`config.mk`:
```
export PLATFORM = ihp-sg13g2
export DESIGN_NAME = vending_core_param
export DESIGN_NICKNAME = d
export VERILOG_FILES = /design/src/rtl/vending_core_param_pkg.sv /design/src/rtl/vending_core_param_change_select.sv /design/src/rtl/vending_core_param.sv
export SDC_FILE = /design/constraint.sdc
export NUM_CORES = 1
export LEC_CHECK = 0
export BUFFER_PORTS_ARGS = -buffer_cell sg13g2_buf_2
export CAP_MARGIN = 10
export CORE_AREA = 24 24 261 264
export CTS_BUF_LIST = sg13g2_buf_4 sg13g2_buf_8
export DETAILED_ROUTE_END_ITERATION = 16
export DIE_AREA = 0 0 285 288
export PLACE_DENSITY = 0.64
export SLEW_MARGIN = 0
export SYNTH_ARGS = -nofsm -noshare
export SYNTH_HDL_FRONTEND = slang
export SYNTH_HIERARCHICAL = 1
export SYNTH_SLANG_ARGS = --single-unit
```
`constraint.sdc`:
```
create_clock -name clk -period 13.41 [get_ports clk]
set_input_delay 0 -clock clk [delete_from_list [all_inputs] [get_ports clk]]
set_output_delay 0 -clock clk [all_outputs]
set_load 0.02 [all_outputs]
```
`src/rtl/vending_core_param_pkg.sv`:
```
// Shared definitions for the parametrised vending core: FSM state encoding
// and default parameter values.
package vending_core_param_pkg;

    typedef enum logic [1:0] {
        ST_IDLE     = 2'd0,
        ST_ACTIVE   = 2'd1,
        ST_DISPENSE = 2'd2,
        ST_RETURN   = 2'd3
    } state_t;

    localparam int DEF_NUM_ITEMS   = 4;
    localparam int DEF_NUM_COINS   = 3;
    localparam int DEF_VALUE_BITS  = 16;
    localparam int DEF_TOTAL_BITS  = 31;
    localparam int DEF_WAIT_CYCLES = 100;

endpackage

```
`src/rtl/vending_core_param_change_select.sv`:
```
// Greedy change selector: picks the largest coin not exceeding the balance,
// or flags completion when even the smallest coin no longer fits.
module vending_change_select
    import vending_core_param_pkg::*;
#(
    parameter int NUM_COINS  = DEF_NUM_COINS,
    parameter int VALUE_BITS = DEF_VALUE_BITS,
    parameter int TOTAL_BITS = DEF_TOTAL_BITS
) (
    input  logic [TOTAL_BITS-1:0]           balance,
    input  logic [NUM_COINS*VALUE_BITS-1:0] coin_value,
    output logic [NUM_COINS-1:0]            coin_onehot,
    output logic [TOTAL_BITS-1:0]           coin_amt,
    output logic                            done
);

    localparam int CMP_W = (TOTAL_BITS > VALUE_BITS ? TOTAL_BITS : VALUE_BITS) + 1;

    logic [CMP_W-1:0] bal_ext;
    logic [CMP_W-1:0] val_ext;

    always_comb begin
        bal_ext     = CMP_W'(balance);
        val_ext     = '0;
        coin_onehot = '0;
        coin_amt    = '0;
        // Ascending scan: the last coin that fits is the highest one.
        for (int k = 0; k < NUM_COINS; k++) begin
            val_ext = CMP_W'(coin_value[k*VALUE_BITS +: VALUE_BITS]);
            if (val_ext <= bal_ext) begin
                coin_onehot    = '0;
                coin_onehot[k] = 1'b1;
                coin_amt       = TOTAL_BITS'(val_ext);
            end
        end
        done = bal_ext < CMP_W'(coin_value[0 +: VALUE_BITS]);
    end

endmodule

```
`src/rtl/vending_core_param.sv`:
```
// Parametrised vending-machine core: balance register, IDLE/ACTIVE/DISPENSE/
// RETURN FSM with inactivity timer, per-item availability and greedy change.
module vending_core_param
    import vending_core_param_pkg::*;
#(
    parameter int NUM_ITEMS   = DEF_NUM_ITEMS,
    parameter int NUM_COINS   = DEF_NUM_COINS,
    parameter int VALUE_BITS  = DEF_VALUE_BITS,
    parameter int TOTAL_BITS  = DEF_TOTAL_BITS,
    parameter int WAIT_CYCLES = DEF_WAIT_CYCLES
) (
    input  logic                            clk,
    input  logic                            reset_n,
    input  logic [NUM_COINS-1:0]            i_input_coin,
    input  logic [NUM_ITEMS-1:0]            i_select_item,
    input  logic                            i_trigger_return,
    input  logic [NUM_ITEMS*VALUE_BITS-1:0] item_price,
    input  logic [NUM_COINS*VALUE_BITS-1:0] coin_value,
    output logic [NUM_ITEMS-1:0]            o_available_item,
    output logic [NUM_ITEMS-1:0]            o_output_item,
    output logic [NUM_COINS-1:0]            o_return_coin,
    output logic [TOTAL_BITS-1:0]           o_current_total,
    output logic                            o_coin_reject,
    output logic                            o_busy
);

    // Wide enough for balance plus every coin at once, and for any price.
    localparam int ACC_W   = (TOTAL_BITS > VALUE_BITS ? TOTAL_BITS : VALUE_BITS) + NUM_COINS + 1;
    localparam int TIMER_W = $clog2(WAIT_CYCLES + 1);
    localparam logic [ACC_W-1:0]   MAX_TOTAL = {{(ACC_W-TOTAL_BITS){1'b0}}, {TOTAL_BITS{1'b1}}};
    localparam logic [TIMER_W-1:0] TIMER_RELOAD = TIMER_W'(WAIT_CYCLES);

    state_t                state;
    logic [TOTAL_BITS-1:0] balance;
    logic [TIMER_W-1:0]    timer;

    logic [ACC_W-1:0]      add;
    logic [ACC_W-1:0]      sum_acc;
    logic                  accepting;
    logic                  coin_ok;
    logic                  coin_rej;
    logic [TOTAL_BITS-1:0] credited;
    logic [NUM_ITEMS-1:0]  avail;
    logic [NUM_ITEMS-1:0]  hit;
    logic [NUM_ITEMS-1:0]  sel_onehot;
    logic [ACC_W-1:0]      sel_price;
    logic [TOTAL_BITS-1:0] after_sale;

    logic [NUM_COINS-1:0]  chg_onehot;
    logic [TOTAL_BITS-1:0] chg_amt;
    logic                  chg_done;

    always_comb begin
        add = '0;
        for (int k = 0; k < NUM_COINS; k++) begin
            if (i_input_coin[k]) begin
                add = add + ACC_W'(coin_value[k*VALUE_BITS +: VALUE_BITS]);
            end
        end
        sum_acc   = ACC_W'(balance) + add;
        accepting = (state == ST_IDLE) || (state == ST_ACTIVE);
        coin_ok   = (|i_input_coin) && accepting && (sum_acc <= MAX_TOTAL);
        coin_rej  = (|i_input_coin) && !coin_ok;
        credited  = coin_ok ? TOTAL_BITS'(sum_acc) : balance;
    end

    always_comb begin
        avail = '0;
        for (int i = 0; i < NUM_ITEMS; i++) begin
            avail[i] = (state == ST_ACTIVE) &&
                       (ACC_W'(balance) >= ACC_W'(item_price[i*VALUE_BITS +: VALUE_BITS]));
        end
        hit        = i_select_item & avail;
        sel_onehot = '0;
        sel_price  = '0;
        // Descending scan so the lowest requested index is the one kept.
        for (int i = NUM_ITEMS - 1; i >= 0; i--) begin
            if (hit[i]) begin
                sel_onehot    = '0;
                sel_onehot[i] = 1'b1;
                sel_price     = ACC_W'(item_price[i*VALUE_BITS +: VALUE_BITS]);
            end
        end
        after_sale = TOTAL_BITS'(ACC_W'(credited) - sel_price);
    end

    vending_change_select #(
        .NUM_COINS  (NUM_COINS),
        .VALUE_BITS (VALUE_BITS),
        .TOTAL_BITS (TOTAL_BITS)
    ) u_change (
        .balance     (balance),
        .coin_value  (coin_value),
        .coin_onehot (chg_onehot),
        .coin_amt    (chg_amt),
        .done        (chg_done)
    );

    always_ff @(posedge clk or negedge reset_n) begin
        if (!reset_n) begin
            state         <= ST_IDLE;
            balance       <= '0;
            timer         <= '0;
            o_output_item <= '0;
            o_return_coin <= '0;
            o_coin_reject <= 1'b0;
        end else begin
            o_output_item <= '0;
            o_return_coin <= '0;
            o_coin_reject <= coin_rej;
            case (state)
                ST_IDLE: begin
                    if (coin_ok) begin
                        balance <= credited;
                        timer   <= TIMER_RELOAD;
                        state   <= ST_ACTIVE;
                    end
                end
                ST_ACTIVE: begin
                    if (|hit) begin
                        balance       <= after_sale;
                        timer         <= TIMER_RELOAD;
                        o_output_item <= sel_onehot;
                        state         <= ST_DISPENSE;
                    end else begin
                        if (coin_ok) begin
                            balance <= credited;
                            timer   <= TIMER_RELOAD;
                        end else if (timer != '0) begin
                            timer <= timer - TIMER_W'(1);
                        end
                        // A coin accepted on the expiry cycle restarts the wait.
                        if (i_trigger_return || (timer == '0 && !coin_ok)) begin
                            state <= ST_RETURN;
                        end
                    end
                end
                ST_DISPENSE: begin
                    state <= ST_ACTIVE;
                end
                ST_RETURN: begin
                    if (chg_done) begin
                        balance <= '0;
                        state   <= ST_IDLE;
                    end else begin
                        o_return_coin <= chg_onehot;
                        balance       <= balance - chg_amt;
                    end
                end
                default: state <= ST_IDLE;
            endcase
        end
    end

    assign o_available_item = avail;
    assign o_current_total  = balance;
    assign o_busy           = (state == ST_DISPENSE) || (state == ST_RETURN);

endmodule

```
; ---- After elaboration in Yosys (flattened, before gate mapping)
; Index checks and enable logic that the tools add are counted.
[word_totals]
regBits = 48
latch_bits = 0
mem_bits_rw = 0
romBits = 0
input_bits = 122
out_inout_bits = 44
elab_cells = 86
mem_count = 0
[op_classes]
n_addsub = 6
mul = 0
div = 0
order_cmp = 9
eq_ne = 7
shifts = 0
n_mux = 36
bitwise_logic = 1
n_reduce_logical = 21
[ops]
columns = op, n
row1 = two-way mux 31 bit, 7
row2 = greater-or-equal comparator 31 x 16 -> 1 bit, 4
row3 = <= comparator 16 x 31 -> 1 bit, 3
row4 = case mux 31 bit (3 select lines), 1
row5 = two-way mux 16 bit, 5
row6 = adder 35 x 16 -> 35 bit, 2
row7 = two-way mux 35 bit, 2
row8 = subtractor 31 bit, 2
row9 = adder 31 x 35 -> 35 bit, 1
row10 = <= comparator 35 x 31 -> 1 bit (second input constant), 1
row11 = < comparator 31 x 16 -> 1 bit, 1
row12 = two-way mux 7 bit, 4
row13 = two-way mux 4 bit, 6
row14 = case mux 7 bit (2 select lines), 1
row15 = two-way mux 2 bit, 5
row16 = two-way mux 3 bit, 3
row17 = logical AND 1 bit, 8
row18 = case mux 2 bit (4 select lines), 1
row19 = logical NOT 7 bit, 1
row20 = nonzero test 7 bit, 1
row21 = subtractor 7 x 1 -> 7 bit (second input constant), 1
row22 = AND reduction 3 bit, 2
row23 = bitwise AND 4 bit, 1
row24 = == test 2 bit (second input constant), 2
row25 = other kinds (12), 15

; ---- Logic depth before layout (Yosys ltp)
; Gate-level depths: netlist of the first run.
[logic_depth]
depth_word = 14
ltp_mapped = 45
mapped_depth_nobuf = 35

; ---- Modules after synthesis
; Netlist of the first run, hierarchy kept.
[by_module_without_submodules]
columns = mod, n_inst, cells_per_inst, area_each_um2
row1 = vending_core_param, 1, 2023, 21877.5
row2 = vending_change_select, 1, 296, 3140.7

; ---- Least setup slack after synthesis of the first run
; No wires, ideal clock.
[synth_timing]
kind = input port to flip-flop
startpoint = input port coin_value[16]
endpoint = register balance[26], in the netlist o_current_total[26]
setup_time_ps = 123
t_arrival_ps = 4694
required_time_ps = 13287
path_slack_ps = 8593
path_stages = 40
n_path_buf = 13
cell_sequence = buf_8 > and2_1 > buf_4 > mux2_1 > a221oi_1 > buf_4 > nand3_1 > nand3b_1 > buf_4 > and4_1 > buf_8 > a221oi_1 > buf_4 > or3_1 > a221oi_1 > buf_4 > or3_1 > a21o_1 > [... 4 more ...] > o21ai_1 > buf_4 > and3_2 > buf_8 > nor4_2 > mux2_1 > nor4_2 > or4_1 > nand3_1 > a221oi_1 > or4_1 > buf_2 > nand4_1 > buf_4 > or4_1 > buf_4 > a221oi_1 > nand3b_1
[synth_between]
elab_chain_len = 11
[synth_rtl]
columns = element, line_no
row1 = "start, declared", vending_core_param.sv:18  ; input logic [NUM_COINS*VALUE_BITS-1:0] coin_value,
row2 = adder 35 x 16 -> 35 bit, vending_core_param.sv:57  ; add = add + ACC_W'(coin_value[k*VALUE_BITS +: VALUE_BITS]);
row3 = two-way mux 35 bit, vending_core_param.sv:56  ; if (i_input_coin[k]) begin
row4 = adder 35 x 16 -> 35 bit, vending_core_param.sv:57
row5 = two-way mux 35 bit, vending_core_param.sv:56
row6 = adder 31 x 35 -> 35 bit, vending_core_param.sv:60  ; sum_acc = ACC_W'(balance) + add;
row7 = <= comparator 35 x 31 -> 1 bit, vending_core_param.sv:62  ; coin_ok = (|i_input_coin) && accepting && (sum_acc <= MAX_TOTAL);
row8 = logical AND 1 bit, vending_core_param.sv:62
row9 = two-way mux 31 bit, vending_core_param.sv:64  ; credited = coin_ok ? TOTAL_BITS'(sum_acc) : balance;
row10 = subtractor 31 bit or two-way mux 31 bit (tied branches), "vending_core_param.sv:84, vending_core_param.sv:113, vending_core_param.sv:126"
row11 = two-way mux 31 bit, vending_core_param.sv:120  ; if (|hit) begin
row12 = case mux 31 bit (3 select lines) (*), vending_core_param.sv:111  ; case (state)
row13 = "end signal, assigned", vending_core_param.sv:114  ; balance <= credited;
row14 = "end signal, assigned", vending_core_param.sv:121  ; balance <= after_sale;
row15 = "end signal, assigned", vending_core_param.sv:127  ; balance <= credited;
row16 = "end, declared", vending_core_param.sv:34  ; logic [TOTAL_BITS-1:0] balance;
; Every way passes the cells marked *; elsewhere a longest branch is shown, timed or not.
; A chain may end at the register's enable or synchronous reset.

; ---- Final worst setup path of the first run
[layout_timing]
startpoint = input port coin_value[17]
endpoint = register balance[21], in the netlist o_current_total[21]
; The elaborated chain is that of the path after synthesis.

==> flow_summary.ini, run 1 <==
[sta]
max_slew_margin_pct = 69.7
tightestPinTransition_ns = 0.760
setup_violations = 0
fmax_mhz = 157
drv_slew = 0
rsz0062_at_grt = no
hold_viol_final = 0
finClkSkew_ns = 0.00573
timing.final.ws_setup_ns = 7.06
drv_fanout = 0
fin_crit_sh_pct = 47.4
setup_tns_ns = 0
min_period_ns = 6.35

[detailed_routing]
drc_errors = 0
wire_per_inst_um = 30.3
first_pass_iters = 5
drt_iter0_drc = 1408
routed_wl_um = 72700
ant_nets = 0
vias = 16900
wl_metal3_um = 34300
wl_metal2_um = 34200
metal4WireLength_um = 4130
routed_via_density = 7.02

[clock_tree]
clk_pin_slew_worst_paths_ns = 0.03
cts_made_buffers = 9
cts_tree = built
cts_setup_buffers = 0
insertion_delay_ns = 0.18
cts_resized = 0
clock_path_buffers = 2
hold_buffers = 0
clock_sinks = 48
clockRootBuffer = buf_8
h-tree-depth = 3

[power_and_ir_drop]
p_clk_share_pct = 4.6
internal_power_w = 0.000939
switchingPower_w = 0.00107
leakagePower_nw = 1940
p_per_area_nw_per_um2 = 79.2
p_comb_share_pct = 78.2
p_seq_share_pct = 17.2
total_power_w = 0.00201
ir_drop_mv = 2.24
swShare_pct = 53.3

[run]
cap_violations = 0

[worst_hold_path]
hold_path.class = primary input to async pin

[grt]
gr-total-overflow = 0
grt_pass1_vias = 16000
grt_pass1_wl_um = 111000
antenna_found_initial = 0
grt_start_max_net_pins = 9
grt_usage_pct = 11.2

[worst_setup_path]
path_common_cell = a221oi_1
cp_max_fo = 8
required_ns = 13.45
critical_path_class = primary input to flop
slowest_stage = nand4_1
crit_path_end_kind = flop
worstSetupStartpointType = primary input
crit_arrival_ns = 6.39
slowest_delay_ns = 0.44

[final_layout]
fill_cells = 3697
seqCellArea_um2 = 2350
drive_gt1_share_pct = 8.74
layout.nets = 2526
fin_cells = 2402
n_antenna_cell = 0
multi_input_area_um2 = 19300
area_growth_pct = 1.60

[placement]
dp_hpwl_um = 61700
dp_cells = 2393
place.gp.congestion = 0.594
port_buffers = 165
pre_cts_slack_ns = 7.05

[yosys]
synthesis.area_um2 = 25000
synthFlopType = dfrbpq_1
synth_top_cell_area_share_pct = 9.40
synth_area_leader_cell = dfrbpq_1
synth.distinct_cells = 42
synth_area_leaders = dfrbpq_1 9.4%, o21ai_1 7.6%, nand2_1 6.6%
postSynthAreaPerCell_um2 = 10.8
synthCells = 2319
yosys_register_bits = 48
yosysWarnings = 4
synth_seq_area_share_pct = 9.40

[floorplan]
die_area_um2 = 82100
taps = 0
core_um2 = 55500
top_level_ports = 166
rows = 62
start_util_pct = 45.1
die_w_um = 285
fp.dieH_um = 288

[run_status]
status = completed
## worst max-delay path, delay by kind of cell
kind	cells	cell delay [ns]
compound gates	12	3.03
xor+xnor	1	0.15
buf+inv	3	0.49
mux	2	0.28
simple gates	12	2.43
## registers in the layout, summed over array words and instances, names as in the netlist
name,flops
o_coin_reject,1
o_current_total,31
o_output_item,4
o_return_coin,3
state,2
timer,7
## cell families (layout without fill, tap and decap cells)
logic type      after synthesis  count (layout)  synth area share [%]
xor+xnor                    151             151                  8.76
compound gates              590             590                  24.6
simple gates               1067            1067                  39.1
other cells                   1              15                0.0290
mux                          64              64                  4.87
buf+inv                     398             467                  13.3
flops                        48              48                  9.40
## worst paths after layout
| kind | depth (start not counted) | end | slack, ns | startpoint |
|---|---|---|---|---|
| worst min-delay path | 1 | o_current_total[29] | 0.05 | reset_n |
| worst max register to register | 33 | o_current_total[30] | 7.40 | o_current_total[18] |
| max in group asynchronous | 5 | o_current_total[5] | 12.21 | reset_n |
| min in group clk | 2 | o_output_item[0] | 0.07 | i_select_item[0] |
| worst max-delay path | 30 | o_current_total[21] | 7.06 | coin_value[17] |
| worst min register to register | 1 | timer[2] | 0.29 | timer[2] |
## cell usage in the layout, fill, tap and decap left out, drive strengths merged
cell type	count
nand2b	106
and2	72
and3	25
a221oi	83
tielo	15
mux4	2
mux2	62
a21oi	171
xor2	46
and4	22
nor3	73
a21o	63
buf	342
nor4	47
dfrbpq	48
nand3b	23
nor2	174
o21ai	210
nand2	234
a22oi	63
nand4	46
or4	23
inv	125
xnor2	105
nand3	93
or3	28
or2	29
nor2b	72
## metal layers
| metal | GRT usage (%) | part of all wire (%) |
|---|---|---|
| Metal3 | 19.1 | 47 |
| Metal5 | 0 | 0.10 |
| Metal2 | 26.2 | 47 |
| Metal4 | 0.190 | 5.7 |
## metrics by stage
step           util, %  area, um^2  hold slack (ns)
2_1_floorplan        -       25100           0.0970
3_3_place_gp      45.5       25200            0.223
3_5_place_dp      45.5       25200            0.227
4_1_cts           45.8       25400           0.0321
5_1_grt           45.8       25400           0.0346
6_report          45.8       25400           0.0475
## final cells by class
type	count	area share [%]
Clock buffer	9	0.835
Inverter	125	2.71
Multi-Input combinational cell	1872	76.1
Sequential cell	48	9.25
Tie cell	15	0.428
Timing Repair Buffer	333	10.7
## Yosys cell counts, types with 63 or more instances
cell type and count:
a21o_1 63, a21oi_1 169, a221oi_1 83, a22oi_1 63, and2_1 72, buf_1 166, inv_1 123, nand2_1 228
nand2b_1 106, nand3_1 93, nor2_1 171, nor2b_1 71, nor3_1 73, o21ai_1 210, xnor2_1 105
## power groups by stage
stage	Combinational, W	Sequential, W	Clock (W)
finish	0.00157	0.000346	0.0000926
global route	0.00172	0.000352	0.0000970
CTS	0.00154	0.000346	0.0000919
detailed placement	0.00153	0.000347	0
global placement	0.00150	0.000347	0
floorplan	0.00116	0.000354	0
No activity file was read; power rests on OpenSTA's default activity.
==> run 2, diff against run 1 <==
ABC_AREA = 1   (was unset)
CORE_AREA = 24 24 225 228   (was 24 24 261 264)
DIE_AREA = 0 0 249 252   (was 0 0 285 288)
PLACE_DENSITY = 0.68   (was 0.64)
clock period = 5.2 ns   (was 13.41 ns; I/O delays follow)
==> run 2 against run 1 <==
Against the previous run:
- the flow now finishes with violations (negative setup slack)
- core utilization rose by 6.0 points
- sequential power up 150%
- flip-flop and latch count stayed put
- die area down 24%
- non-clock buffer count up 32
- synthesized cell count fell by 19%
- critical path depth increased by 37
- global-route usage is 0.68 points lower
- via count decreased by 20%
- setup slack worse by 7.2 ns
- routed wire length is 25% lower
- combinational power increased by 120%
- critical path type is now flop to flop
==> flow_summary.ini, run 2 <==
[run_status]
status = finished, violations left
violations = negative setup slack

[worst_setup_path]
path_common_cell = buf_1
crit_arrival_ns = 5.37
critical_path_class = flop to flop
crit_family = buffers and inverters
required_ns = 5.25
slowest_delay_ns = 0.20
slowest_stage = dfrbpq_2
cp_max_fo = 5
path_buf_inv = 29
worstSetupStartpointType = flop
crit_path_end_kind = flop

[placement]
pre_cts_slack_ns = -0.00888
port_buffers = 165
place.gp.congestion = 0.568
dp_hpwl_um = 45700

[detailed_routing]
wl_metal3_um = 23900
drt_iter0_drc = 932
metal4WireLength_um = 3980
ant_nets = 0
drc_errors = 0
top_layer = Metal5
wire_per_inst_um = 24.7
routed_via_density = 6.08
wl_metal2_um = 26600
routed_wl_um = 54500
first_pass_iters = 5
vias = 13400

[final_layout]
area_growth_pct = 16.2
drive_gt1_share_pct = 15.4
final_common_cell = nand2_1
final_cell_mix = 413 x nand2_1, 248 x inv_1, 196 x nand3_1
multi_input_area_um2 = 13600
layout.nets = 2330
post-route-util_pct = 51.9
largest_reg_flops = 31
seqCellArea_um2 = 2370
n_antenna_cell = 0
fill_cells = 2563

[sta]
drv_fanout = 0
max_slew_margin_pct = 81.8
finalHoldWorstSlack_ns = 0.0656
hold_viol_final = 0
tightestPinTransition_ns = 0.457
setup_tns_ns = -0.117
min_period_ns = 5.32
timing.final.ws_setup_ns = -0.117
fmax_mhz = 188
setup_violations = 1
rsz0062_at_grt = yes
fin_crit_sh_pct = 102
drv_slew = 0
finClkSkew_ns = 0.00709

[clock_tree]
insertion_delay_ns = 0.18
clock_sinks = 48
clk_pin_slew_worst_paths_ns = 0.03
cts_made_buffers = 9
hold_buffers = 0
cts_tree = built
clockRootBuffer = buf_8
h-tree-depth = 3
clock_path_buffers = 2

[yosys]
synth_seq_area_share_pct = 13.1
synthFlopType = dfrbpq_1
synthesis.area_um2 = 18000
ys_top_cells_by_count = 435 x nand2_1, 257 x inv_1, 196 x nand3_1
synthCells = 1886
synth_top_cell_area_share_pct = 17.6
synth_area_leaders = nand2_1 18%, dfrbpq_1 13%, nand3_1 9.9%
yosysMostFrequentCell = nand2_1
synth.distinct_cells = 36
yosysWarnings = 4
postSynthAreaPerCell_um2 = 9.52
synth_area_leader_cell = nand2_1
yosys_register_bits = 48

[floorplan]
taps = 0
start_util_pct = 44.7
top_level_ports = 166
die_w_um = 249
rows = 53
fp.dieH_um = 252
die_area_um2 = 62700
core_um2 = 40200

[power_and_ir_drop]
p_clk_share_pct = 5.1
leakagePower_nw = 1290
swShare_pct = 52.1
switchingPower_w = 0.00233
internal_power_w = 0.00214
p_seq_share_pct = 19.3
p_per_area_nw_per_um2 = 215
p_comb_share_pct = 75.6
ir_drop_mv = 8.70

[grt]
grt_pass1_vias = 12000
grt_usage_pct = 10.5
antenna_found_initial = 0
gr-total-overflow = 0
grt_pass1_wl_um = 78500
grt_start_max_net_pins = 9

[worst_hold_path]
hold_path.class = primary input to async pin

[run]
cap_violations = 0
-- run 2: cell count changes in the layout (fill, tap and decap cells not counted), sizes merged, moves of 58 or more --
cell,previous run,this run
nand2,234,492
inv,125,271
o21ai,210,95
nand3,93,196
a21oi,171,92
a221oi,83,9
mux2,62,0
nor3,73,15
xnor2,105,47
-- run 2: through the flow --
step	cell area [um^2]	total power [W]	std cells
finish	20900	0.00448	2206
global route	20900	0.00484	2206
CTS	19800	0.00417	2102
detailed placement	19600	0.00392	2090
global placement	19600	0.00387	2090
floorplan	18100	0.00309	1900
-- run 2: routing by layer --
| metal | GRT usage (%) | up-vias |
|---|---|---|
| Metal4 | 0.461 | 8 |
| Metal5 | 0 | - |
| Metal3 | 17.2 | 647 |
| Metal1 | - | 6718 |
| Metal2 | 25.3 | 6044 |
-- run 2: layout make-up --
class,count,share of cell area (%)
clock buffers,9,1.02
inverters,271,7.33
multi-input cells,1498,65.4
flip-flops and latches,48,11.4
tie cells,15,0.522
repair buffers,365,14.4
-- run 2: final timing paths --
path,from,cells after the start,to,slack [ns]
min in group clk,i_select_item[2],3,o_output_item[2],0.14
worst max register to register,o_current_total[4],67,o_current_total[15],-0.12
worst min register to register,timer[4],2,timer[4],0.31
worst max-delay path,o_current_total[4],67,o_current_total[15],-0.12
worst min-delay path,reset_n,1,o_return_coin[1],0.07
max in group asynchronous,reset_n,4,o_coin_reject,4.31
-- run 2: worst reg2reg max path: cells and delay by family, from the launching register on --
| family | cells | stage delay [ns] |
|---|---|---|
| AO/OA/AOI/OAI | 9 | 0.85 |
| AND/OR/NAND/NOR | 28 | 1.87 |
| flip-flops | 1 | 0.20 |
| buffers and inverters | 29 | 2.08 |
| XOR/XNOR | 1 | 0.14 |
-- run 2: cell families after synthesis --
| family | count (synthesis) | synth area share, % |
|---|---|---|
| AND/OR/NAND/NOR | 1136 | 52.8 |
| buffers and inverters | 339 | 12.1 |
| AO/OA/AOI/OAI | 297 | 16.6 |
| XOR/XNOR | 65 | 5.26 |
| flip-flops | 48 | 13.1 |
| other | 1 | 0.0404 |
-- run 2: power groups by stage --
stage	clock network (W)	registers [W]	logic, W
floorplan	0	0.000918	0.00218
global placement	0	0.000851	0.00301
detailed placement	0	0.000860	0.00306
CTS	0.000235	0.000856	0.00308
global route	0.000249	0.000875	0.00372
finish	0.000230	0.000864	0.00338
-- run 2: repair_timing --
item,CTS,global route
resized for setup,1,75
hold endpoints to repair,0,0
setup endpoints to repair,2,18
cloned,0,0
setup buffers,3,105
pin swaps,2,45
==> run 3, diff against run 2 <==
BUFFER_PORTS_ARGS = unset   (was -buffer_cell sg13g2_buf_2)
DONT_BUFFER_PORTS = 1   (was unset)
PLACE_DENSITY = 0.63   (was 0.68)
==> run 3 against run 2 <==
Against the previous run:
- the run now ends clean
- clock skew barely moved
- count of clock-buffer cells in the layout did not move
- core utilization fell by 2.7 points
- global-route usage fell by 0.15 points
- setup slack improved by 0.22 ns
- die area did not move
- flip-flop and latch count did not move
- final cell count fell by 5.3%
- worst hold slack improved by 0.0041 ns
- critical path type unchanged
- critical endpoint unchanged
- largest power group unchanged
==> flow_summary.ini, run 3 (synthesis gave the netlist of run 2 again) <==
[worst_hold_path]
min_path_cells = 4
hold_path.class = primary input to flop

[sta]
min_period_ns = 5.10
finClkSkew_ns = 0.00690
hold_viol_final = 0
tightestPinTransition_ns = 0.363
rsz0062_at_grt = yes
max_slew_margin_pct = 85.5
timing.final.ws_setup_ns = 0.104
fmax_mhz = 196
drv_fanout = 0
setup_violations = 0
fin_crit_sh_pct = 98.0
drv_slew = 0

[final_layout]
final_cell_mix = 398 x nand2_1, 249 x inv_1, 239 x buf_1
fin_cells = 2090
largest_reg_flops = 31
seqCellArea_um2 = 2380
area_growth_pct = 10.2
final_common_cell = nand2_1
multi_input_area_um2 = 13700
layout.nets = 2214
fill_cells = 2605
drive_gt1_share_pct = 9.14
n_antenna_cell = 0

[placement]
pre_cts_slack_ns = -0.0275
dp_hpwl_um = 43800
port_buffers = 0
place.gp.congestion = 0.579
dp_cells = 1929

[worst_setup_path]
worstSetupStartpointType = flop
required_ns = 5.26
rr_worst_depth = 67
path_common_cell = buf_1
critical_path_class = flop to flop
slowest_delay_ns = 0.21
slowest_stage = dfrbpq_2
crit_path_end_kind = flop
crit_arrival_ns = 5.15
cp_max_fo = 4

[grt]
grt_usage_pct = 10.4
gr-total-overflow = 0
grt_start_max_net_pins = 49
grt_pass1_vias = 10900
grt_pass1_wl_um = 75800
antenna_found_initial = 0

[floorplan]
taps = 0
start_util_pct = 44.7
fp.dieH_um = 252
die_area_um2 = 62700
rows = 53
die_w_um = 249
core_um2 = 40200
top_level_ports = 166

[power_and_ir_drop]
leakagePower_nw = 1330
ir_drop_mv = 8.01
p_per_area_nw_per_um2 = 224

[detailed_routing]
routed_wl_um = 53600
drt_iter0_drc = 819
drc_errors = 0
first_pass_iters = 5
ant_nets = 0
routed_via_density = 6.09
wire_per_inst_um = 25.7
vias = 12700

[clock_tree]
clock_sinks = 48
clockRootBuffer = buf_8
clock_path_buffers = 2
insertion_delay_ns = 0.18
cts_tree = built
clk_pin_slew_worst_paths_ns = 0.03
cts_made_buffers = 9
h-tree-depth = 3

[run]
cap_violations = 0

[run_status]
status = completed
[run 3: cell types whose count changed in the layout (fill, tap and decap cells not counted), moves of 4 or more]
cell and delta:
buf_1 +48, buf_2 -165, nand2_1 -15, nand2_2 +15, nor2_1 +4, nor2_2 -4
[run 3: report_power, final]
group          internal [W]  switching (W)  total, W
clock              0.000128       0.000108  0.000236
sequential         0.000752       0.000110  0.000862
combinational       0.00124        0.00208   0.00333
[run 3: area by class of cell]
type	instances	share of cell area, %
clock buffers	9	1.07
tie cells	15	0.550
repair buffers	249	9.45
inverters	271	7.73
multi-input cells	1498	69.2
flip-flops and latches	48	12.0
[run 3: path summary, 6_finish.rpt]
kind / to / startpoint / slack (ns)
min in group asynchronous: o_current_total[7] / reset_n / 0.49
max in group asynchronous: o_return_coin[0] / reset_n / 4.08
worst min-delay path: state[1] / i_trigger_return / 0.07
worst max register to register: o_current_total[15] / o_current_total[3] / 0.10
worst max-delay path: o_current_total[15] / o_current_total[3] / 0.10
worst min register to register: timer[6] / timer[6] / 0.31
[run 3: layer usage]
layer	GRT usage, %	up-vias	wire [um]
Metal1	-	6492	-
Metal2	24.7	5676	25900
Metal4	0.719	4	4130
Metal5	0	-	14
Metal3	16.9	553	23600
[run 3: what timing repair did]
item                       4_1_cts  5_1_grt
gates resized for setup          3       93
pin swaps                        2       52
setup buffers                    2      142
hold endpoints to repair        48        0
hold buffers                     1        0
setup endpoints to repair        2       18
[run 3: critical path, delay by kind of cell, from the launching register on]
family / cells / cell delay (ns)
AOI/OAI and AO/OA: 10 / 1.02
xor gates and xnor gates: 1 / 0.14
buffers and inverters: 29 / 1.95
DFF: 1 / 0.21
and+or+nand+nor: 27 / 1.68
[run 3: stage by stage]
| step | hold WS [ns] | TNS (ns) | instance area [um^2] | total power [W] | util [%] |
|---|---|---|---|---|---|
| 2_1_floorplan | 0.0970 | 0 | 18100 | 0.00309 | - |
| 3_3_place_gp | 0.135 | 0 | 18100 | 0.00374 | 45.0 |
| 3_5_place_dp | 0.136 | -0.0366 | 18100 | 0.00378 | 45.0 |
| 4_1_cts | 0.0542 | 0 | 18300 | 0.00404 | 45.6 |
| 5_1_grt | 0.0607 | -0.927 | 19800 | 0.00479 | 49.2 |
| 6_report | 0.0697 | 0 | 19800 | 0.00442 | 49.2 |
